File: config.mk
export PLATFORM = asap7
export DESIGN_NAME = sram_burst_ctrl_flat
export DESIGN_NICKNAME = d
export VERILOG_FILES = /design/src/rtl/sram_ctrl_pkg.sv /design/src/rtl/sram_burst_ctrl_if.sv /design/src/rtl/sram_rd_fifo.sv /design/src/rtl/sram_burst_ctrl.sv /design/src/flat_wrapper.sv
export SDC_FILE = /design/constraint.sdc
export NUM_CORES = 1
export LEC_CHECK = 0
export ABC_AREA = 1
export BUFFER_PORTS_ARGS = -buffer_cell BUFx4_ASAP7_75t_R
export CORE_MARGIN = 1
export CORE_UTILIZATION = 50
export CORNER = TC
export DETAILED_ROUTE_END_ITERATION = 7
export PLACE_DENSITY_LB_ADDON = 0.12
export SYNTH_ARGS = -nofsm -noshare
export SYNTH_HDL_FRONTEND = slang
export SYNTH_SLANG_ARGS = --single-unit
File: constraint.sdc
# times in ps, capacitances in fF
create_clock -name clk -period 500 [get_ports clk]
set_input_delay 150 -clock clk [delete_from_list [all_inputs] [get_ports clk]]
set_output_delay 150 -clock clk [all_outputs]
set_load 1 [all_outputs]
File: src/rtl/sram_ctrl_pkg.sv
// Shared definitions for the SRAM burst controller: FSM encoding and read-FIFO sizing.
package sram_ctrl_pkg;

  typedef enum logic [1:0] {
    ST_IDLE  = 2'd0,
    ST_WRITE = 2'd1,
    ST_READ  = 2'd2
  } state_e;

  localparam int RD_FIFO_DEPTH = 3;
  localparam int RD_CNT_W      = $clog2(RD_FIFO_DEPTH + 1);

endpackage

File: src/rtl/sram_burst_ctrl_if.sv
// Command, write-stream, read-stream, status and SRAM-side signals of the burst controller.
interface sram_burst_ctrl_if #(
  parameter int ADDRESSSIZE = 10,
  parameter int WORDSIZE    = 8 * 20,
  parameter int LENW        = ADDRESSSIZE + 1
);
  logic                   cmd_valid;
  logic                   cmd_ready;
  logic                   cmd_write;
  logic [ADDRESSSIZE-1:0] cmd_addr;
  logic [LENW-1:0]        cmd_len;
  logic                   wr_valid;
  logic                   wr_ready;
  logic [WORDSIZE-1:0]    wr_data;
  logic                   rd_valid;
  logic                   rd_ready;
  logic [WORDSIZE-1:0]    rd_data;
  logic                   busy;
  logic                   done;
  logic                   sram_we;
  logic [ADDRESSSIZE-1:0] sram_addr;
  logic [WORDSIZE-1:0]    sram_din;
  logic [WORDSIZE-1:0]    sram_dout;

  // Controller side.
  modport slave (
    input  cmd_valid, cmd_write, cmd_addr, cmd_len, wr_valid, wr_data, rd_ready, sram_dout,
    output cmd_ready, wr_ready, rd_valid, rd_data, busy, done, sram_we, sram_addr, sram_din
  );

  // Datapath/loader plus SRAM side.
  modport master (
    output cmd_valid, cmd_write, cmd_addr, cmd_len, wr_valid, wr_data, rd_ready, sram_dout,
    input  cmd_ready, wr_ready, rd_valid, rd_data, busy, done, sram_we, sram_addr, sram_din
  );
endinterface

File: src/rtl/sram_rd_fifo.sv
// Small synchronous FIFO that absorbs SRAM read latency and read-side backpressure.
module sram_rd_fifo
  import sram_ctrl_pkg::*;
#(
  parameter int WORDSIZE = 8 * 20
) (
  input  logic                clk,
  input  logic                rst_n,
  input  logic                push_i,
  input  logic [WORDSIZE-1:0] push_data_i,
  input  logic                pop_i,
  output logic [WORDSIZE-1:0] head_o,
  output logic [RD_CNT_W-1:0] count_o,
  output logic                empty_o
);

  logic [WORDSIZE-1:0] mem_q [RD_FIFO_DEPTH];
  logic [1:0]          wr_ptr_q, wr_ptr_d;
  logic [1:0]          rd_ptr_q, rd_ptr_d;
  logic [RD_CNT_W-1:0] count_q, count_d;
  logic                do_push, do_pop;

  function automatic logic [1:0] ptr_inc(input logic [1:0] p);
    return (p == 2'(RD_FIFO_DEPTH - 1)) ? 2'd0 : p + 2'd1;
  endfunction

  assign empty_o = (count_q == '0);
  assign count_o = count_q;
  assign head_o  = mem_q[rd_ptr_q];
  assign do_pop  = pop_i & ~empty_o;
  // A push into a full FIFO is only legal when a pop frees a slot the same cycle.
  assign do_push = push_i & ((count_q != RD_CNT_W'(RD_FIFO_DEPTH)) | do_pop);

  always_comb begin
    wr_ptr_d = wr_ptr_q;
    rd_ptr_d = rd_ptr_q;
    count_d  = count_q;
    if (do_push) wr_ptr_d = ptr_inc(wr_ptr_q);
    if (do_pop)  rd_ptr_d = ptr_inc(rd_ptr_q);
    case ({do_push, do_pop})
      2'b10:   count_d = count_q + RD_CNT_W'(1);
      2'b01:   count_d = count_q - RD_CNT_W'(1);
      default: count_d = count_q;
    endcase
  end

  always_ff @(posedge clk or negedge rst_n) begin
    if (!rst_n) begin
      wr_ptr_q <= '0;
      rd_ptr_q <= '0;
      count_q  <= '0;
    end else begin
      wr_ptr_q <= wr_ptr_d;
      rd_ptr_q <= rd_ptr_d;
      count_q  <= count_d;
    end
  end

  always_ff @(posedge clk) begin
    if (do_push) mem_q[wr_ptr_q] <= push_data_i;
  end

endmodule

File: src/rtl/sram_burst_ctrl.sv
// Burst initiator for the single-port unified-buffer SRAM: write bursts stream straight through,
// read bursts are credit-limited so the 1-cycle SRAM latency never overruns the output FIFO.
module sram_burst_ctrl
  import sram_ctrl_pkg::*;
#(
  parameter int ADDRESSSIZE = 10,
  parameter int WORDSIZE    = 8 * 20,
  parameter int LENW        = ADDRESSSIZE + 1
) (
  input  logic            clk,
  input  logic            rst_n,
  sram_burst_ctrl_if.slave bus
);

  state_e                 state_q, state_d;
  logic [ADDRESSSIZE-1:0] addr_q, addr_d;
  logic [LENW-1:0]        rem_q, rem_d;
  logic                   pending_q, pending_d;
  logic                   done_q, done_d;

  logic [RD_CNT_W-1:0]    fifo_count;
  logic [WORDSIZE-1:0]    fifo_head;
  logic                   fifo_empty;
  logic                   fifo_pop;
  logic [2:0]             inflight;
  logic                   credit_ok;

  // Words in the FIFO plus the one returning from the SRAM must fit in the FIFO.
  assign inflight  = {1'b0, fifo_count} + {2'b00, pending_q};
  assign credit_ok = (inflight < 3'(RD_FIFO_DEPTH));
  assign fifo_pop  = ~fifo_empty & bus.rd_ready;

  assign bus.rd_valid = ~fifo_empty;
  assign bus.rd_data  = fifo_head;
  assign bus.busy     = (state_q != ST_IDLE);
  assign bus.done     = done_q;

  always_comb begin
    state_d       = state_q;
    addr_d        = addr_q;
    rem_d         = rem_q;
    pending_d     = 1'b0;
    done_d        = 1'b0;
    bus.cmd_ready = 1'b0;
    bus.wr_ready  = 1'b0;
    bus.sram_we   = 1'b0;
    bus.sram_addr = addr_q;
    bus.sram_din  = bus.wr_data;
    case (state_q)
      ST_IDLE: begin
        bus.cmd_ready = 1'b1;
        if (bus.cmd_valid) begin
          addr_d = bus.cmd_addr;
          rem_d  = bus.cmd_len;
          if (bus.cmd_len == '0) done_d  = 1'b1;
          else                   state_d = bus.cmd_write ? ST_WRITE : ST_READ;
        end
      end
      ST_WRITE: begin
        bus.wr_ready = 1'b1;
        bus.sram_we  = bus.wr_valid;
        if (bus.wr_valid) begin
          addr_d = addr_q + ADDRESSSIZE'(1);
          rem_d  = rem_q - LENW'(1);
          if (rem_q == LENW'(1)) begin
            state_d = ST_IDLE;
            done_d  = 1'b1;
          end
        end
      end
      ST_READ: begin
        if ((rem_q != '0) && credit_ok) begin
          addr_d    = addr_q + ADDRESSSIZE'(1);
          rem_d     = rem_q - LENW'(1);
          pending_d = 1'b1;
        end else if ((rem_q == '0) && !pending_q && fifo_empty) begin
          state_d = ST_IDLE;
          done_d  = 1'b1;
        end
      end
      default: state_d = ST_IDLE;
    endcase
  end

  always_ff @(posedge clk or negedge rst_n) begin
    if (!rst_n) begin
      state_q   <= ST_IDLE;
      addr_q    <= '0;
      rem_q     <= '0;
      pending_q <= 1'b0;
      done_q    <= 1'b0;
    end else begin
      state_q   <= state_d;
      addr_q    <= addr_d;
      rem_q     <= rem_d;
      pending_q <= pending_d;
      done_q    <= done_d;
    end
  end

  sram_rd_fifo #(.WORDSIZE(WORDSIZE)) u_rd_fifo (
    .clk         (clk),
    .rst_n       (rst_n),
    .push_i      (pending_q),
    .push_data_i (bus.sram_dout),
    .pop_i       (fifo_pop),
    .head_o      (fifo_head),
    .count_o     (fifo_count),
    .empty_o     (fifo_empty)
  );

endmodule

File: src/flat_wrapper.sv
// flat-port wrapper written by rule: the top's interface ports become plain ports
module sram_burst_ctrl_flat import sram_ctrl_pkg::*;
#(
  parameter int ADDRESSSIZE = 10,
  parameter int WORDSIZE    = 8 * 20,
  parameter int LENW        = ADDRESSSIZE + 1
)
  (clk, rst_n, bus_cmd_valid, bus_cmd_write, bus_cmd_addr, bus_cmd_len, bus_wr_valid, bus_wr_data, bus_rd_ready, bus_sram_dout, bus_cmd_ready, bus_wr_ready, bus_rd_valid, bus_rd_data, bus_busy, bus_done, bus_sram_we, bus_sram_addr, bus_sram_din);
  sram_burst_ctrl_if #(.ADDRESSSIZE(ADDRESSSIZE), .WORDSIZE(WORDSIZE), .LENW(LENW)) bus_i ();
  input  logic clk;
  input  logic rst_n;
  input wire logic [$bits(bus_i.cmd_valid)-1:0] bus_cmd_valid;
  input wire logic [$bits(bus_i.cmd_write)-1:0] bus_cmd_write;
  input wire logic [$bits(bus_i.cmd_addr)-1:0] bus_cmd_addr;
  input wire logic [$bits(bus_i.cmd_len)-1:0] bus_cmd_len;
  input wire logic [$bits(bus_i.wr_valid)-1:0] bus_wr_valid;
  input wire logic [$bits(bus_i.wr_data)-1:0] bus_wr_data;
  input wire logic [$bits(bus_i.rd_ready)-1:0] bus_rd_ready;
  input wire logic [$bits(bus_i.sram_dout)-1:0] bus_sram_dout;
  output wire logic [$bits(bus_i.cmd_ready)-1:0] bus_cmd_ready;
  output wire logic [$bits(bus_i.wr_ready)-1:0] bus_wr_ready;
  output wire logic [$bits(bus_i.rd_valid)-1:0] bus_rd_valid;
  output wire logic [$bits(bus_i.rd_data)-1:0] bus_rd_data;
  output wire logic [$bits(bus_i.busy)-1:0] bus_busy;
  output wire logic [$bits(bus_i.done)-1:0] bus_done;
  output wire logic [$bits(bus_i.sram_we)-1:0] bus_sram_we;
  output wire logic [$bits(bus_i.sram_addr)-1:0] bus_sram_addr;
  output wire logic [$bits(bus_i.sram_din)-1:0] bus_sram_din;
  assign bus_i.cmd_valid = bus_cmd_valid;
  assign bus_i.cmd_write = bus_cmd_write;
  assign bus_i.cmd_addr = bus_cmd_addr;
  assign bus_i.cmd_len = bus_cmd_len;
  assign bus_i.wr_valid = bus_wr_valid;
  assign bus_i.wr_data = bus_wr_data;
  assign bus_i.rd_ready = bus_rd_ready;
  assign bus_i.sram_dout = bus_sram_dout;
  assign bus_cmd_ready = bus_i.cmd_ready;
  assign bus_wr_ready = bus_i.wr_ready;
  assign bus_rd_valid = bus_i.rd_valid;
  assign bus_rd_data = bus_i.rd_data;
  assign bus_busy = bus_i.busy;
  assign bus_done = bus_i.done;
  assign bus_sram_we = bus_i.sram_we;
  assign bus_sram_addr = bus_i.sram_addr;
  assign bus_sram_din = bus_i.sram_din;
  sram_burst_ctrl #(.ADDRESSSIZE(ADDRESSSIZE), .WORDSIZE(WORDSIZE), .LENW(LENW)) u_core (.clk(clk), .rst_n(rst_n), .bus(bus_i));
endmodule
==> impl_metrics.ini, run 1 <==
[outcome]
status = completed

[yosys]
yosys-top-cells-area = DFFHQNx1 (40%), NOR2x1 (13%), AO21x2 (7.5%)
synth.distinct_cells = 30
ys_ff_latch = 511
synthCells = 2832
synth.avg_cell_area_sq_um = 0.125
async_flop_share = 0.0607
yosysSeqAreaShare = 0.430
synth.yosys.warnings = 1
synthDominantCellAreaShare = 0.397
synth_top_cell_by_area = DFFHQNx1
syn-cell-area_sq_um = 353
synth_ff_type = DFFHQNx1

[cells_and_area]
multi_input_area_sq_um = 152
fin_area_sq_um = 396
final_common_cell = INVx1
syn_to_final_growth_pct = 12.1
layout.nets = 3332
diodes = 0
final_util = 0.564
drive_gt1_frac = 0.335
fillCellCount = 3650
most-common-layout-cells = INVx1 (512), DFFHQNx1 (480), NOR2x1 (436)
regArea_sq_um = 152

[routing]
wire_per_inst_microns = 2.38
drt-m2-wl_microns = 3020
wl_m3_microns = 3390
viasPerCell = 7.11
num_vias = 23100
m4WireLength_microns = 782
drt_pass1_iterations = 5
post-route-drc-count = 0
wirelength_microns = 7730
detail-route-antenna-nets = 0
drt-initial-drc-count = 764

[critical_path]
r2r-end = u_core.rem_q[8]
worstPathCellList = BUFx3 > INVx2 > NOR2x2 > BUFx6f > BUFx10 > AO221x1 > BUFx4
r2r-start = u_core.state_q[0]
cp_num_buf_inv = 5
crit_path_start_kind = register
cp-end-kind = output pin
startpoint = u_core.u_rd_fifo.rd_ptr_q[1]
critPathTopFamily = buffers and inverters
setup.reg_to_reg.worst_slack_ps = 127
worstPathRequired_ps = 350
cpPeakStageDelay_ps = 65
path_class = register to output pin
arrival_ps = 345
critPathMaxFanout = 22
r2r_cells = 8
slowest_stage = DFFASRHQNx1

[placement]
place.gp.congestion = 0.556
io_buffer_count = 362
place_hpwl_microns = 5260
placed_area_sq_um = 372

[floorplan]
die_w_microns = 28.6
io_pins = 683
die_area_sq_um = 816
rows = 98
die_h_microns = 28.6
coreArea_sq_um = 702
start_util = 0.503

[global_routing]
overflow = 0
grt_pass1_vias = 21400
grt_max_degree = 81
grt_first_pass_wirelength_microns = 11600
grtUsageTotal = 0.108

[clock_tree]
cts_max_path_buffers = 3
cts_tree = done
clock-sinks = 511
htreeDepth = 1
clock_latency_ps = 99
cts-root-buf = BUFx8
cts_buffers = 29
clkSlewWorstSetupHoldPaths_ps = 18

[timing]
worst_slew_pin_slew_ps = 196
grt_setup_unrepaired = yes
period_share = 0.991
fmax_ghz = 2.02
drv_slew = 0
timing.final.hold_violations = 0
finalCriticalPeriod_ps = 495
clock_skew_ps = 9.26
slew_headroom = 0.387
setup_viol = 0

[power]
p_per_area_nw_per_um2 = 18400
p_leak_nw = 326
ir_worst_vdd_mv = 6.30
total_power_mw = 7.27

[job]
cap_viol_max_count = 0

[hold_path]
hold_class = input pin to asynchronous set/reset pin
## synth_stat cells (18+ instances only)
master / number
INVx1: 513
AO21x1: 81
BUFx12f: 22
BUFx6f: 25
OA21x2: 172
AOI21x1: 18
BUFx3: 50
AO21x2: 258
NAND2x1: 198
DFFASRHQNx1: 31
OAI21x1: 25
BUFx2: 226
NOR2x1: 511
AO221x1: 160
DFFHQNx1: 480
## worst register-to-register path: stages (launching register included)
cell and delay, ps:
DFFASRHQNx1 89, INVx2 32, NAND2x2 41, OAI22x1 40, INVx2 16, OAI21x1 43
BUFx6f 47, AND2x2 29, AOI21x1 12
## cell families after synthesis
logic type / Yosys count / synth area share
other: 1 / 0.000124
DFF: 511 / 0.430
buffers and inverters: 846 / 0.152
xor gates and xnor gates: 8 / 0.00364
AOI/OAI and AO/OA: 717 / 0.226
and+or+nand+nor: 749 / 0.188
## registers in the layout (all words and copies together), names as in the netlist
register                   count
u_core.bus.sram_addr          10
u_core.rem_q                  11
u_core.u_rd_fifo.wr_ptr_q      2
u_core.pending_q               1
u_core.state_q                 2
u_core.u_rd_fifo.count_o       2
u_core.u_rd_fifo.rd_ptr_q      2
u_core.bus.done                1
u_core.u_rd_fifo.mem_q       480
## power by group
group          internal (mW)  switching (mW)
clock                  0.519           0.433
sequential              2.38           0.356
combinational           1.96            1.63
total                   4.86            2.42
## final cells by class
| class | instances | share of cell area |
|---|---|---|
| clock buffer | 45 | 0.0308 |
| clock inverter | 6 | 0.00258 |
| inverter | 518 | 0.0576 |
| multi-input combinational | 1474 | 0.384 |
| sequential | 511 | 0.384 |
| tap | 246 | 0.0181 |
| tie | 31 | 0.00343 |
| timing repair buffer | 420 | 0.120 |
## repair_timing
action,CTS,global route
pin swaps,9,101
hold buffers,0,0
setup buffers,4,4
cloned,5,8
resized for setup,40,94
setup endpoints to repair,160,159
## layer usage
metal	vias to the layer above	global-route usage	share of wire
M6	8	0.00685	0.0056
M2	12300	0.250	0.39
M7	-	0.000816	0.00091
M3	1212	0.200	0.44
M1	9006	-	-
M4	495	0.0376	0.10
M5	64	0.0399	0.064
## worst max-delay path by stage
stage                                   to  slack (ps)  cells after the start
after floorplan           bus_rd_data[100]         129                      6
after global placement    bus_rd_data[101]          72                      4
after detailed placement  bus_rd_data[155]          67                      5
after CTS                 bus_rd_data[142]          -5                      5
after global routing       bus_rd_data[50]          -9                      7
final                      bus_rd_data[50]           5                      7
## per-stage QoR
| stage | worst slack, ps | TNS, ps | hold WS, ps | std cells |
|---|---|---|---|---|
| 3_5_place_dp | 67.4 | 0 | 61.1 | 3180 |
| 4_1_cts | -5.16 | -30.1 | 55.6 | 3240 |
| 6_report | 4.72 | 0 | 60.0 | 3251 |
| 5_1_grt | -9.04 | -373 | 56.6 | 3251 |
| 3_3_place_gp | 72.1 | 0 | 60.0 | 3180 |
| 2_1_floorplan | 129 | 0 | 57.9 | 2862 |
(Power assumes the default switching activity.)
==> run 2, diff against run 1 <==
--- a/config.mk
+++ b/config.mk
@@ -10,8 +10,9 @@
 export CORE_MARGIN = 1
 export CORE_UTILIZATION = 50
 export CORNER = TC
+export CTS_BUF_LIST = BUFx8_ASAP7_75t_R BUFx16f_ASAP7_75t_R
 export DETAILED_ROUTE_END_ITERATION = 7
-export PLACE_DENSITY_LB_ADDON = 0.12
+export PLACE_DENSITY = 0.76
 export SYNTH_ARGS = -nofsm -noshare
 export SYNTH_HDL_FRONTEND = slang
 export SYNTH_SLANG_ARGS = --single-unit
==> run 2 against run 1 <==
Wire length fell by 1.6%. Worst hold slack better by 0.81 ps. Maximum frequency is 0.85% lower. Largest power group unchanged. Critical path depth shrank 2. Critical endpoint is now bus_rd_data[42]. Cell count increased by 0.65%.
==> impl_metrics.ini, run 2 (synthesis results as in run 1) <==
[critical_path]
r2r_cells = 8
setup.reg_to_reg.worst_slack_ps = 120
cpPeakStageDelay_ps = 62
r2r-start = u_core.state_q[0]
r2r-end = u_core.bus.sram_addr[0]
critPathTopFamily = buffers and inverters
crit_path_start_kind = register
cp_num_buf_inv = 3
cp-end-kind = output pin
path_class = register to output pin
worstPathRequired_ps = 350
slowest_stage = DFFASRHQNx1
worstPathCellList = BUFx3 > AND2x4 > BUFx16f > AO221x1 > BUFx4
arrival_ps = 350
startpoint = u_core.u_rd_fifo.rd_ptr_q[1]
critPathMaxFanout = 37

[timing]
fmax_ghz = 2.00
setup_tns_ps = 0
worst_hold_slack_ps = 60.8
grt_setup_unrepaired = yes
slew_headroom = 0.438
timing.final.hold_violations = 0
finalCriticalPeriod_ps = 500
period_share = 0.999
timing.final.ws_setup_ps = 0.493
setup_viol = 0
clock_skew_ps = 9.44
worst_slew_pin_slew_ps = 180
drv_slew = 0

[clock_tree]
cts_buffers = 28
clock_latency_ps = 99
cts-root-buf = BUFx8
cts_tree = done
clock-sinks = 511
cts_max_path_buffers = 3
htreeDepth = 1
clkSlewWorstSetupHoldPaths_ps = 17

[routing]
drt-initial-drc-count = 724
num_vias = 23500
detail-route-antenna-nets = 0
drt-m2-wl_microns = 2760
wire_per_inst_microns = 2.33
drt_pass1_iterations = 4
wl_m3_microns = 3530
m4WireLength_microns = 858
post-route-drc-count = 0
wirelength_microns = 7610
viasPerCell = 7.19

[job]
cap_viol_max_count = 0

[global_routing]
overflow = 0
grt_max_degree = 82
grt_pass1_vias = 22100
grtUsageTotal = 0.106
grt_first_pass_wirelength_microns = 11500

[placement]
place.gp.congestion = 0.558
place_hpwl_microns = 5200
pre_cts_slack_ps = 86.3
placed_area_sq_um = 373
post-place-cells = 3189
io_buffer_count = 362

[cells_and_area]
final-instance-count-excl-fill = 3272
fillCellCount = 3423
multi_input_area_sq_um = 150
largest_register_ff_count = 480
top_register = u_core.u_rd_fifo.mem_q
final_common_cell = INVx1
drive_gt1_frac = 0.327
layout.nets = 3351
most-common-layout-cells = INVx1 (514), DFFHQNx1 (480), NOR2x1 (470)
diodes = 0
regArea_sq_um = 152
syn_to_final_growth_pct = 11.4
fin_area_sq_um = 393

[floorplan]
die_h_microns = 28.6
coreArea_sq_um = 702
rows = 98
start_util = 0.503
io_pins = 683
die_area_sq_um = 816
die_w_microns = 28.6

[power]
power_switching_mw = 2.40
p_leak_nw = 323
ir_worst_vdd_mv = 6.82
pwr-share-clk = 0.120
swShare = 0.336
pwr-share-seq = 0.380
power_frac_comb = 0.500
power.internal_mw = 4.76
p_per_area_nw_per_um2 = 18200

[hold_path]
holdCritStartpoint = u_core.u_rd_fifo.wr_ptr_q[1]
whs_path_depth = 1
whs_endpoint = u_core.u_rd_fifo.wr_ptr_q[1]
hold_class = register to register

[outcome]
status = completed
-- run 2: power groups by stage --
stage | Clock (mW) | Combinational, mW | Sequential [mW]
after floorplan | 0 | 2.60 | 2.71
after global placement | 0 | 3.35 | 2.75
after detailed placement | 0 | 3.40 | 2.75
after CTS | 0.871 | 3.48 | 2.71
after global routing | 0.902 | 3.74 | 2.75
final | 0.862 | 3.58 | 2.72
-- run 2: area by class of cell --
type,count,area share
clock buffer,34,0.0252
clock inverter,18,0.00415
inverter,518,0.0580
multi-input combinational,1474,0.381
sequential,511,0.386
tap,246,0.0183
tie,31,0.00345
timing repair buffer,440,0.124
-- run 2: stage by stage --
stage | power (mW) | util
after floorplan | 5.32 | -
after global placement | 6.10 | 0.532
after detailed placement | 6.15 | 0.532
after CTS | 7.06 | 0.552
after global routing | 7.40 | 0.560
final | 7.16 | 0.560
-- run 2: worst max path at each step --
stage | end | slack [ps] | cells after the start
2_1_floorplan | bus_rd_data[100] | 129 | 6
3_3_place_gp | bus_rd_data[56] | 87 | 5
3_5_place_dp | bus_rd_data[61] | 86 | 5
4_1_cts | bus_rd_data[127] | -5 | 6
5_1_grt | bus_rd_data[66] | -17 | 6
6_report | bus_rd_data[42] | 0.5 | 5
-- run 2: layer usage --
metal | share of wire | up-vias | GRT usage
M1 | - | 9046 | -
M2 | 0.36 | 12500 | 0.238
M3 | 0.46 | 1447 | 0.211
M4 | 0.11 | 437 | 0.0345
M5 | 0.054 | 108 | 0.0321
M6 | 0.0057 | 0 | 0.00715
M7 | 0 | - | 0
-- run 2: what timing repair did --
| item | CTS | global route |
|---|---|---|
| hold buffers | 0 | 0 |
| setup buffers | 8 | 12 |
| gates cloned | 4 | 9 |
| resized for setup | 22 | 92 |
| pin swaps | 5 | 50 |
| endpoints found under the setup margin | 150 | 160 |
-- run 2: worst register-to-register path: cells and delay by family (launching register included) --
kind,cells,stage delay (ps)
flip-flops,1,89
AO/OA/AOI/OAI,3,117
AND/OR/NAND/NOR,2,56
buffers and inverters,3,98
==> run 3, diff against run 2 <==
--- a/config.mk
+++ b/config.mk
@@ -6,7 +6,7 @@
 export NUM_CORES = 1
 export LEC_CHECK = 0
 export ABC_AREA = 1
-export BUFFER_PORTS_ARGS = -buffer_cell BUFx4_ASAP7_75t_R
+export BUFFER_PORTS_ARGS = -buffer_cell BUFx2_ASAP7_75t_R
 export CORE_MARGIN = 1
 export CORE_UTILIZATION = 50
 export CORNER = TC
==> run 3 against run 2 <==
The run now ends with negative setup slack unresolved. Critical path depth is 2 higher. Non-clock buffer count up 1. First-iteration DRC count fell by 16%. Sequential share of layout area is 0.95 points higher. Final area decreased by 2.4%. Sequential cell count did not move. Cell count about the same. Register-to-register slack worse by 32 ps. Die area is the same. Largest cell class unchanged.
==> impl_metrics.ini, run 3 (synthesis results as in run 1) <==
[outcome]
status = finished with violations
violations = negative setup slack

[clock_tree]
cts-root-buf = BUFx8
cts_buffers = 28
hold_buffers = 0
clkSlewWorstSetupHoldPaths_ps = 18
cts_tree = done
clock-sinks = 511
htreeDepth = 1
cts_max_path_buffers = 3
clock_latency_ps = 102

[cells_and_area]
final-instance-count-excl-fill = 3274
largest_register_ff_count = 480
final_util = 0.547
final_common_cell = INVx1
layout.nets = 3353
diodes = 0
most-common-layout-cells = INVx1 (514), NOR2x1 (487), DFFHQNx1 (480)
top_register = u_core.u_rd_fifo.mem_q
drive_gt1_frac = 0.322
syn_to_final_growth_pct = 8.75

[critical_path]
slowest_stage = DFFASRHQNx1
worstPathCellList = BUFx6f > BUFx12f > BUFx6f > BUFx24 > NOR2x1 > AO221x1 > BUFx2
cpPeakStageDelay_ps = 59
path_class = register to output pin
r2r_cells = 8
cp-end-kind = output pin
worst-path-stages = 7
arrival_ps = 365
cpMostUsedCell = BUFx6f
critPathMaxFanout = 24
worstPathRequired_ps = 350
critPathTopFamily = buffers and inverters
cp_num_buf_inv = 5
crit_path_start_kind = register

[floorplan]
die_area_sq_um = 816
io_pins = 683
coreArea_sq_um = 702
die_h_microns = 28.6
rows = 98
start_util = 0.503
die_w_microns = 28.6

[routing]
num_vias = 23700
drt_pass1_iterations = 4
post-route-drc-count = 0
wire_per_inst_microns = 2.33
viasPerCell = 7.23
detail-route-antenna-nets = 0
wirelength_microns = 7640
drt-initial-drc-count = 610

[timing]
drv_slew = 0
finalCriticalPeriod_ps = 515
period_share = 1.03
grt_setup_unrepaired = yes
worst_slew_pin_slew_ps = 241
slew_headroom = 0.246
fmax_ghz = 1.94
setup_tns_ps = -673
setup_viol = 112
timing.final.hold_violations = 0
clock_skew_ps = 11.3
timing.final.ws_setup_ps = -14.5

[global_routing]
grt_max_degree = 68
grt_pass1_vias = 22100
overflow = 0
grt_first_pass_wirelength_microns = 11400
grtUsageTotal = 0.105

[power]
ir_worst_vdd_mv = 8.35
p_leak_nw = 306
total_power_mw = 6.99
p_per_area_nw_per_um2 = 18200

[hold_path]
whs_path_depth = 1
hold_class = register to register

[placement]
io_buffer_count = 362
place_hpwl_microns = 5210
place.gp.congestion = 0.564
post-place-cells = 3191

[job]
cap_viol_max_count = 0
==> run 3: layout make-up <==
type | instances | area (sq um)
fill | 3427 | 318
sequential | 511 | 152
multi-input combinational | 1475 | 149
timing repair buffer | 441 | 39.5
inverter | 518 | 22.8
clock buffer | 36 | 10.1
tap | 246 | 7.17
clock inverter | 16 | 1.90
tie | 31 | 1.36
==> run 3: worst paths after layout <==
kind                                               from                            to  slack (ps)
min in group asynchronous                         rst_n       u_core.bus.sram_addr[8]          63
hold / removal             u_core.u_rd_fifo.wr_ptr_q[0]  u_core.u_rd_fifo.wr_ptr_q[0]          60
max in group asynchronous                         rst_n       u_core.bus.sram_addr[0]         388
setup / recovery           u_core.u_rd_fifo.rd_ptr_q[1]               bus_rd_data[46]         -15
hold reg to reg            u_core.u_rd_fifo.wr_ptr_q[0]  u_core.u_rd_fifo.wr_ptr_q[0]          60
setup reg to reg                      u_core.state_q[0]       u_core.bus.sram_addr[5]          89
==> run 3: power by group <==
group          internal, mW  switching [mW]  total, mW  leakage [nW]
clock                 0.438           0.431      0.869          17.1
combinational          1.78            1.63       3.41           174
sequential             2.38           0.336       2.71           116
==> run 3: what timing repair did <==
action / in CTS / in global routing
resized for setup: 33 / 88
setup endpoints to repair: 160 / 155
endpoints found under the hold margin: 0 / 0
pin swaps: 3 / 30
gates cloned: 1 / 14
setup buffers: 3 / 13
==> run 3: routing by layer <==
layer / GRT usage / routed length [microns]
M7: 0 / 0
M5: 0.0334 / 405
M2: 0.237 / 2730
M6: 0.00737 / 43
M3: 0.202 / 3510
M4: 0.0371 / 953
==> run 3: per-stage QoR <==
stage	hold WS [ps]	instance area, sq um	setup WS [ps]
CTS	60.4	377	-10.6
finish	59.9	384	-14.5
detailed placement	60.9	363	74.0
global placement	59.8	363	75.3
global route	61.8	384	-32.8
floorplan	57.9	354	129
